[config.mk]
export PLATFORM = ihp-sg13g2
export DESIGN_NAME = neuron_sched
export DESIGN_NICKNAME = d
export VERILOG_FILES = /design/src/rtl/neuron_sched.sv
export SDC_FILE = /design/constraint.sdc
export NUM_CORES = 1
export LEC_CHECK = 0
export ABC_AREA = 1
export ABC_CLOCK_PERIOD_IN_PS = 7000
export BUFFER_PORTS_ARGS = -buffer_cell sg13g2_buf_2
export CAP_MARGIN = 30
export CORE_MARGIN = 24
export CORE_UTILIZATION = 40
export CTS_CLUSTER_DIAMETER = 150
export CTS_CLUSTER_SIZE = 4
export DETAILED_ROUTE_END_ITERATION = 7
export PLACE_DENSITY = 0.56
export SLEW_MARGIN = 10
export SYNTH_ARGS = -nofsm -noshare
export SYNTH_HDL_FRONTEND = slang
export SYNTH_SLANG_ARGS = --single-unit
[constraint.sdc]
create_clock -name clk -period 7 [get_ports clk]
set_input_delay 1.05 -clock clk [delete_from_list [all_inputs] [get_ports clk]]
set_output_delay 1.05 -clock clk [all_outputs]
set_load 0.02 [all_outputs]
[src/rtl/neuron_sched.sv]
// Time-multiplexed leaky-integrate neuron layer scheduler.
// One shared leak/integrate/threshold datapath updates N_NEURONS membrane
// states, one accepted current per cycle, then presents the spike vector.
// Optional feature macro: NEURON_SCHED_REFRACTORY_EN (one refractory bit per
// neuron; a neuron that spiked ignores its next accepted current).
module neuron_sched #(
  parameter int unsigned N_NEURONS  = 8,
  parameter int unsigned W          = 8,
  parameter int unsigned THRESHOLD  = 128,
  parameter int unsigned LEAK_SHIFT = 3
) (
  input  logic                         clk,
  input  logic                         rst_n,
  input  logic                         flush,
  input  logic                         in_valid,
  output logic                         in_ready,
  input  logic [W-1:0]                 in_current,
  output logic [$clog2(N_NEURONS)-1:0] in_idx,
  output logic                         out_valid,
  input  logic                         out_ready,
  output logic [N_NEURONS-1:0]         out_spikes,
  output logic [15:0]                  out_step
);

  localparam int unsigned IDX_W  = $clog2(N_NEURONS);
  localparam int unsigned STEP_W = 16;

  typedef enum logic {
    ST_ACCEPT  = 1'b0,
    ST_PRESENT = 1'b1
  } state_e;

  state_e                 state_q, state_d;
  logic [IDX_W-1:0]       idx_q, idx_d;
  logic [N_NEURONS-1:0]   spikes_q, spikes_d;
  logic [STEP_W-1:0]      step_q, step_d;
  logic [W-1:0]           mem_q [N_NEURONS];
  logic [W-1:0]           mem_d [N_NEURONS];
`ifdef NEURON_SCHED_REFRACTORY_EN
  logic [N_NEURONS-1:0]   refr_q, refr_d;
`endif

  logic [W-1:0]           cur_state;
  logic [W-1:0]           leaked;
  logic [W:0]             sum_wide;
  logic [W-1:0]           sum_sat;
  logic                   fire;
  logic                   in_fire;
  logic                   out_fire;

  // Shared datapath: leak, integrate with saturation, threshold compare
  always_comb begin
    cur_state = mem_q[idx_q];
    leaked    = cur_state - (cur_state >> LEAK_SHIFT);
    sum_wide  = {1'b0, leaked} + {1'b0, in_current};
    sum_sat   = sum_wide[W] ? {W{1'b1}} : sum_wide[W-1:0];
    fire      = (sum_sat >= W'(THRESHOLD));
  end

  // Handshakes are qualified by registered state only
  assign in_ready   = (state_q == ST_ACCEPT);
  assign out_valid  = (state_q == ST_PRESENT);
  assign in_fire    = in_valid && in_ready;
  assign out_fire   = out_valid && out_ready;
  assign in_idx     = idx_q;
  assign out_spikes = spikes_q;
  assign out_step   = step_q;

  // Next-state: frame sequencing, neuron write-back, flush override
  always_comb begin
    state_d  = state_q;
    idx_d    = idx_q;
    spikes_d = spikes_q;
    step_d   = step_q;
    mem_d    = mem_q;
`ifdef NEURON_SCHED_REFRACTORY_EN
    refr_d   = refr_q;
`endif

    unique case (state_q)
      ST_ACCEPT: begin
        if (in_fire) begin
`ifdef NEURON_SCHED_REFRACTORY_EN
          if (refr_q[idx_q]) begin
            // Current consumed, update suppressed for one timestep
            mem_d[idx_q]  = '0;
            refr_d[idx_q] = 1'b0;
          end else if (fire) begin
            spikes_d[idx_q] = 1'b1;
            mem_d[idx_q]    = '0;
            refr_d[idx_q]   = 1'b1;
          end else begin
            mem_d[idx_q] = sum_sat;
          end
`else
          if (fire) begin
            spikes_d[idx_q] = 1'b1;
            mem_d[idx_q]    = '0;
          end else begin
            mem_d[idx_q] = sum_sat;
          end
`endif
          if (idx_q == IDX_W'(N_NEURONS - 1)) begin
            idx_d   = '0;
            state_d = ST_PRESENT;
          end else begin
            idx_d = idx_q + IDX_W'(1);
          end
        end
      end
      ST_PRESENT: begin
        if (out_fire) begin
          spikes_d = '0;
          step_d   = step_q + STEP_W'(1);
          state_d  = ST_ACCEPT;
        end
      end
      default: state_d = ST_ACCEPT;
    endcase

    if (flush) begin
      state_d  = ST_ACCEPT;
      idx_d    = '0;
      spikes_d = '0;
      step_d   = '0;
      for (int i = 0; i < int'(N_NEURONS); i++) mem_d[i] = '0;
`ifdef NEURON_SCHED_REFRACTORY_EN
      refr_d   = '0;
`endif
    end
  end

  // State registers with asynchronous clear
  always_ff @(posedge clk or negedge rst_n) begin
    if (!rst_n) begin
      state_q  <= ST_ACCEPT;
      idx_q    <= '0;
      spikes_q <= '0;
      step_q   <= '0;
      for (int i = 0; i < int'(N_NEURONS); i++) mem_q[i] <= '0;
`ifdef NEURON_SCHED_REFRACTORY_EN
      refr_q   <= '0;
`endif
    end else begin
      state_q  <= state_d;
      idx_q    <= idx_d;
      spikes_q <= spikes_d;
      step_q   <= step_d;
      for (int i = 0; i < int'(N_NEURONS); i++) mem_q[i] <= mem_d[i];
`ifdef NEURON_SCHED_REFRACTORY_EN
      refr_q   <= refr_d;
`endif
    end
  end

endmodule

==> impl_metrics.py, run 1 <==
metrics = {
    "sta": {
        "fin_setup_tns_ps": 0,
        "fin_crit_sh": 0.543,
        "timing.slew.headroom": 0.808,
        "timing.final.ws_setup_ps": 3200,
        "min_period_ps": 3800,
        "rsz0062_at_grt": "false",
        "worst_pin_slew_ps": 482,
        "hold_slack_ps": 272,
        "final-setup-viol-count": 0,
        "final_max_slew_viol_count": 0,
        "drv_fanout": 1,
        "clock-skew-final_ps": 9.79,
        "clock.fmax_mhz": 263,
        "hold_viol": 0,
    },
    "global_routing": {
        "grt_pass1_wl_mm": 38.6,
        "grt_pass1_vias": 5775,
        "grt_use_total": 0.0746,
        "antenna_found_initial": 0,
        "gr-total-overflow": 0,
        "grt_max_degree": 17,
    },
    "routing": {
        "drtIter0Drc": 294,
        "post_drt_wl_per_cell_um": 25.6,
        "num_vias": 5782,
        "drcViolationCount": 0,
        "top_layer": "Metal5",
        "drt-total-wl_mm": 25.3,
        "first_pass_iters": 5,
        "dr_wl_metal3_mm": 11.9,
        "viasPerCell": 5.86,
        "drt.antenna.violating_nets": 0,
        "wl_metal4_um": 705,
        "metal2_length_mm": 12.6,
    },
    "run_status": {
        "failed_checks": "fanout limit",
        "status": "finished, violations left",
    },
    "floorplan": {
        "die_area_mm2": 0.0466,
        "start_util": 0.414,
        "pin_count": 42,
        "tap_cells": 0,
        "core.rowCount": 43,
        "die_h_um": 216,
        "core-area_mm2": 0.0272,
        "die_x_um": 216,
    },
    "cells_and_area": {
        "final_cell_mix": "nand2_1, dfrbpq_1, nand3_1, nor2_1, inv_1",
        "fillers": 1736,
        "multi_input_area_mm2": 0.00593,
        "num_antenna_cells": 0,
        "syn_to_final_growth_pct": 9.52,
        "nets": 998,
        "final_layout_size_suffix_gt1_frac": 0.116,
        "seq_area_mm2": 0.00451,
        "final_common_cell": "nand2_1",
    },
    "clocking": {
        "cts_setup_buffers": 0,
        "clockBufferDepth": 2,
        "cts_made_buffers": 17,
        "cts_tree": "built",
        "cts_sinks": 92,
        "holdBufCountCts": 0,
        "cts_resized": 0,
        "clkLatencyLatePin_ps": 300,
        "ctsHtreeMaxLevel": 4,
        "path_clk_slew_ps": 30,
        "cts-root-buf": "buf_8",
    },
    "pwr": {
        "switchingPower_uw": 1090,
        "p_int_uw": 1420,
        "peakVddDrop_mv": 13.3,
        "powerDensity_mw_per_mm2": 203,
        "combPwrFrac": 0.467,
        "p_clk_frac": 0.204,
        "sw_frac_of_total": 0.436,
        "finalPower_uw": 2510,
        "leakage_uw": 0.975,
        "seq_power_share": 0.329,
    },
    "logic_synthesis": {
        "synth-simple-area-share": 0.455,
        "synth_cells": 902,
        "synth_comb_area_leader": "simple AND/OR/NAND/NOR gates",
        "netlist_area_mm2": 0.0113,
        "syn_avg_cell_area_um2": 12.5,
        "ys.warnings.count": 1,
        "yosysUniqueCellTypes": 28,
        "yosysSeqAreaShare": 0.400,
        "ys_ff_latch": 92,
        "synth_compound_area_frac": 0.0546,
        "synth_xor_area_frac": 0.0168,
        "synthMuxAreaShare": 0,
        "syn_nets": 915,
    },
    "placed_design": {
        "place.gp.congestion": 0.480,
        "dp_slack_ps": 3270,
        "dp.final_hpwl_mm": 19.4,
        "io_buffers": 41,
    },
    "worst_setup_path": {
        "regToRegSetupSlack_ps": 3200,
        "required_ps": 7180,
        "start_kind": "register",
        "max_stage_delay_ps": 330,
        "crit_top_cell": "nand2_1",
        "critPathKind": "register to register",
        "cp-end-kind": "register",
        "worst-endpoint-arrival_ps": 3980,
        "r2r_cells": 29,
        "slowest_stage": "nand3_1",
        "cp_max_fo": 8,
    },
    "min_path": {
        "worst_hold_path_type": "register to register",
        "min_delay_path_depth": 2,
    },
    "job": {
        "maxCapViolations": 0,
    },
}
==> cells by family after synthesis <==
group / Yosys count
simple gates: 641
buf+inv: 94
flops: 92
compound gates: 62
xor+xnor: 13
==> layer usage <==
layer	vias to the layer above	GRT usage
Metal1	3083	-
Metal2	2587	0.173
Metal5	-	0
Metal4	9	0.000768
Metal3	103	0.129
==> worst max-delay path, delay by kind of cell (launching register included) <==
| kind | cells | cell delay, ps |
|---|---|---|
| flops | 1 | 210 |
| compound gates | 1 | 120 |
| simple gates | 20 | 1970 |
| xor+xnor | 1 | 170 |
| buf+inv | 7 | 1230 |
==> power groups by stage <==
stage / logic, uW / clock network [uW] / registers (uW)
floorplan: 804 / 0 / 829
global placement: 1190 / 0 / 832
detailed placement: 1180 / 0 / 833
CTS: 1180 / 520 / 826
global route: 1300 / 539 / 831
finish: 1170 / 512 / 825
==> per-stage QoR <==
stage                     cells  instance area (um^2)  utilization
after CTS                   987                 12300        0.453
final                       987                 12300        0.453
after detailed placement    966                 11600        0.425
after global routing        987                 12300        0.453
after global placement      966                 11600        0.425
after floorplan             902                 11300            -
==> registers in the layout, indices dropped and copies added (netlist names) <==
| register | flops |
|---|---|
| in_idx | 3 |
| out_spikes | 8 |
| out_valid | 1 |
| mem_q | 64 |
| out_step | 16 |
==> cells in the mapped netlist, drive strengths merged <==
cell type / count / share of area
a21o: 1 / 0.0011
a21oi: 26 / 0.025
a22oi: 3 / 0.0029
and2: 3 / 0.0024
buf: 34 / 0.043
dfrbpq: 92 / 0.40
inv: 60 / 0.030
nand2: 399 / 0.27
nand2b: 6 / 0.0048
nand3: 82 / 0.066
nand3b: 3 / 0.0034
nand4: 8 / 0.0077
nor2: 84 / 0.058
nor2b: 27 / 0.022
nor3: 29 / 0.025
o21ai: 32 / 0.026
xnor2: 10 / 0.013
xor2: 3 / 0.0039
==> area by class of cell <==
cell class              count  area share
inverters                  60      0.0275
repair buffers             98      0.0637
flip-flops and latches     92       0.365
clock inverters             4     0.00176
multi-input cells         716       0.481
clock buffers              17      0.0607
==> final timing paths <==
check / from / end
worst max-delay path: in_idx[1]$_DFFE_PN0P_ / mem_q[19]$_DFFE_PN0P_
worst min-delay path: mem_q[31]$_DFFE_PN0P_ / mem_q[31]$_DFFE_PN0P_
worst max register to register: in_idx[1]$_DFFE_PN0P_ / mem_q[19]$_DFFE_PN0P_
worst min register to register: mem_q[31]$_DFFE_PN0P_ / mem_q[31]$_DFFE_PN0P_
max in group asynchronous: rst_n / mem_q[1]$_DFFE_PN0P_
min in group asynchronous: rst_n / out_step[7]$_DFFE_PN0P_
No activity file was read; power rests on OpenSTA's default activity.
==> inputs of run 2 (changes only) <==
--- a/config.mk
+++ b/config.mk
@@ -5,8 +5,8 @@
 export SDC_FILE = /design/constraint.sdc
 export NUM_CORES = 1
 export LEC_CHECK = 0
-export ABC_AREA = 1
-export ABC_CLOCK_PERIOD_IN_PS = 7000
+export ABC_AREA = 0
+export ABC_CLOCK_PERIOD_IN_PS = 3150
 export BUFFER_PORTS_ARGS = -buffer_cell sg13g2_buf_2
 export CAP_MARGIN = 30
 export CORE_MARGIN = 24
@@ -14,7 +14,7 @@
 export CTS_CLUSTER_DIAMETER = 150
 export CTS_CLUSTER_SIZE = 4
 export DETAILED_ROUTE_END_ITERATION = 7
-export PLACE_DENSITY = 0.56
+export PLACE_DENSITY = 0.59
 export SLEW_MARGIN = 10
 export SYNTH_ARGS = -nofsm -noshare
 export SYNTH_HDL_FRONTEND = slang
==> constraint.sdc (replaced) <==
create_clock -name clk -period 3.15 [get_ports clk]
set_input_delay 0.4725 -clock clk [delete_from_list [all_inputs] [get_ports clk]]
set_output_delay 0.4725 -clock clk [all_outputs]
set_load 0.02 [all_outputs]
==> impl_metrics.py, run 2 <==
metrics = {
    "logic_synthesis": {
        "ys.flop_type": "dfrbpq_1",
        "synth_area_leaders": "dfrbpq_1, nand2_1, o21ai_1",
        "synthTopCellsByCount": "nand2_1, dfrbpq_1, o21ai_1, nor2_1, buf_1",
        "yosysMostFrequentCell": "nand2_1",
        "ys_ff_latch": 92,
        "yosysSeqAreaShare": 0.456,
        "netlist_area_mm2": 0.00988,
        "ys.warnings.count": 1,
        "synth.largest_area_cell": "dfrbpq_1",
        "synth_top_area_share": 0.456,
        "synth_cells": 640,
        "yosysUniqueCellTypes": 34,
        "syn_avg_cell_area_um2": 15.4,
        "syn_nets": 653,
    },
    "routing": {
        "num_vias": 4781,
        "viasPerCell": 6.59,
        "drcViolationCount": 0,
        "first_pass_iters": 5,
        "metal2_length_mm": 10.7,
        "dr_wl_metal3_mm": 9.83,
        "drt.antenna.violating_nets": 0,
        "drtIter0Drc": 270,
        "post_drt_wl_per_cell_um": 29.3,
        "wl_metal4_um": 687,
        "drt-total-wl_mm": 21.3,
    },
    "pwr": {
        "p_int_uw": 2560,
        "combPwrFrac": 0.156,
        "leakage_uw": 0.844,
        "seq_power_share": 0.498,
        "peakVddDrop_mv": 5.50,
        "finalPower_uw": 3260,
        "powerDensity_mw_per_mm2": 292,
        "switchingPower_uw": 695,
        "sw_frac_of_total": 0.213,
        "p_clk_frac": 0.347,
    },
    "worst_setup_path": {
        "critPathKind": "register to register",
        "r2r-start": "in_idx[0]$_DFFE_PN0P_",
        "reg2reg_to": "mem_q[30]$_DFFE_PN0P_",
        "critPathLaunch": "in_idx[0]$_DFFE_PN0P_",
        "r2r_cells": 16,
        "required_ps": 3310,
        "regToRegSetupSlack_ps": 250,
        "cp-end-kind": "register",
        "start_kind": "register",
        "cp_max_fo": 8,
        "worst-endpoint-arrival_ps": 3060,
    },
    "sta": {
        "fin_setup_tns_ps": 0,
        "drv_fanout": 1,
        "clock.fmax_mhz": 344,
        "worst_pin_slew_ps": 448,
        "timing.slew.headroom": 0.821,
        "rsz0062_at_grt": "false",
        "fin_crit_sh": 0.922,
        "hold_viol": 0,
        "final-setup-viol-count": 0,
        "final_max_slew_viol_count": 0,
        "min_period_ps": 2900,
        "clock-skew-final_ps": 5.33,
    },
    "cells_and_area": {
        "num_antenna_cells": 0,
        "largest-register": "mem_q",
        "multi_input_area_mm2": 0.00477,
        "seq_area_mm2": 0.00451,
        "nets": 736,
        "final_layout_size_suffix_gt1_frac": 0.0979,
        "finish.instance_area_mm2": 0.0112,
        "syn_to_final_growth_pct": 12.8,
        "largest_register_ffs": 64,
        "fillers": 1411,
        "final_cell_mix": "nand2_1, dfrbpq_1, o21ai_1, buf_1, nor2_1",
        "final_common_cell": "nand2_1",
    },
    "min_path": {
        "hold_start": "mem_q[15]$_DFFE_PN0P_",
        "min_delay_path_depth": 1,
        "worst_hold_path_type": "register to register",
        "min_to": "mem_q[15]$_DFFE_PN0P_",
    },
    "floorplan": {
        "die_x_um": 205,
        "tap_cells": 0,
        "core-area_mm2": 0.0237,
        "die_h_um": 205,
        "die_area_mm2": 0.0421,
        "pin_count": 42,
        "start_util": 0.417,
        "core.rowCount": 40,
    },
    "placed_design": {
        "dpl_cell_area_mm2": 0.0103,
        "dp.final_hpwl_mm": 16.8,
        "io_buffers": 41,
        "place.gp.congestion": 0.486,
    },
    "run_status": {
        "status": "finished, violations left",
        "failed_checks": "fanout limit",
    },
    "clocking": {
        "cts-root-buf": "buf_8",
        "ctsHtreeMaxLevel": 4,
        "clkLatencyLatePin_ps": 300,
        "cts_tree": "built",
        "cts_sinks": 92,
        "holdBufCountCts": 0,
        "clockBufferDepth": 2,
        "path_clk_slew_ps": 30,
        "cts_made_buffers": 17,
    },
    "global_routing": {
        "grt_use_total": 0.0679,
        "gr-total-overflow": 0,
        "grt_pass1_wl_mm": 32.9,
        "grt_max_degree": 17,
        "grt_pass1_vias": 4847,
        "antenna_found_initial": 0,
    },
    "job": {
        "maxCapViolations": 0,
    },
}
## run 2: cell types whose count changed in the layout (fill, tap and decap cells not counted), moves of 11 or more
cell	change
nor2b_1	-17
nor2_1	-21
inv_1	-26
xnor2_1	+11
nor2_2	-13
mux2_1	+16
nand3_1	-68
nand2_1	-255
and2_1	+24
nor4_1	+12
o21ai_1	+44
nand2_2	-27
## run 2: cell type report
class | count | share of cell area
Inverter | 31 | 0.0155
Sequential cell | 92 | 0.404
Clock buffer | 17 | 0.0672
Clock inverter | 4 | 0.00195
Multi-Input combinational cell | 469 | 0.428
Timing Repair Buffer | 112 | 0.0836
## run 2: worst max-delay path, stage by stage, from the launching register on
cell	delay [ps]
dfrbpq_1	230
buf_1	180
mux2_1	200
mux4_1	190
nand3b_1	220
buf_1	190
nand2_1	90
inv_1	70
nor4_1	240
nor3_1	110
buf_1	130
or2_1	140
a221oi_1	160
or4_1	230
buf_1	200
o21ai_1	110
nor3_1	90
## run 2: worst max-delay path by stage
stage                                       end  slack [ps]
after global placement    mem_q[30]$_DFFE_PN0P_         290
after detailed placement  mem_q[45]$_DFFE_PN0P_         180
final                     mem_q[30]$_DFFE_PN0P_         250
after global routing      mem_q[30]$_DFFE_PN0P_          10
after floorplan           mem_q[13]$_DFFE_PN0P_         670
after CTS                 mem_q[45]$_DFFE_PN0P_         170
## run 2: cell families (layout without fill, tap and decap cells)
family / Yosys count / count (layout) / synth area share
xor+xnor: 28 / 28 / 0.0411
mux: 26 / 26 / 0.0679
flops: 92 / 92 / 0.456
buf+inv: 79 / 164 / 0.0619
compound gates: 125 / 125 / 0.125
simple gates: 290 / 290 / 0.248
## run 2: per-layer routing
metal / up-vias / part of all wire / track usage
Metal1: 2417 / - / -
Metal3: 122 / 0.46 / 0.114
Metal2: 2237 / 0.50 / 0.161
Metal4: 5 / 0.032 / 0.00146
Metal5: - / 0.0014 / 0
## run 2: per-stage QoR
stage,setup WS [ps],utilization,hold slack (ps),instances
after floorplan,669,-,252,640
after global placement,295,0.436,264,701
after detailed placement,178,0.436,266,701
after CTS,165,0.468,274,722
after global routing,10.7,0.470,281,725
final,247,0.470,271,725
## run 2: power by group through the flow
stage	Sequential (uW)	Combinational, uW	Clock, uW
after global placement	1640	490	0
after detailed placement	1640	494	0
after CTS	1620	497	1140
after floorplan	1640	381	0
final	1620	507	1130
after global routing	1620	554	1190
## run 2: what timing repair did
| action | in CTS | in global routing |
|---|---|---|
| endpoints found under the setup margin | 0 | 50 |
| setup buffers | 0 | 3 |
| resized for setup | 0 | 2 |
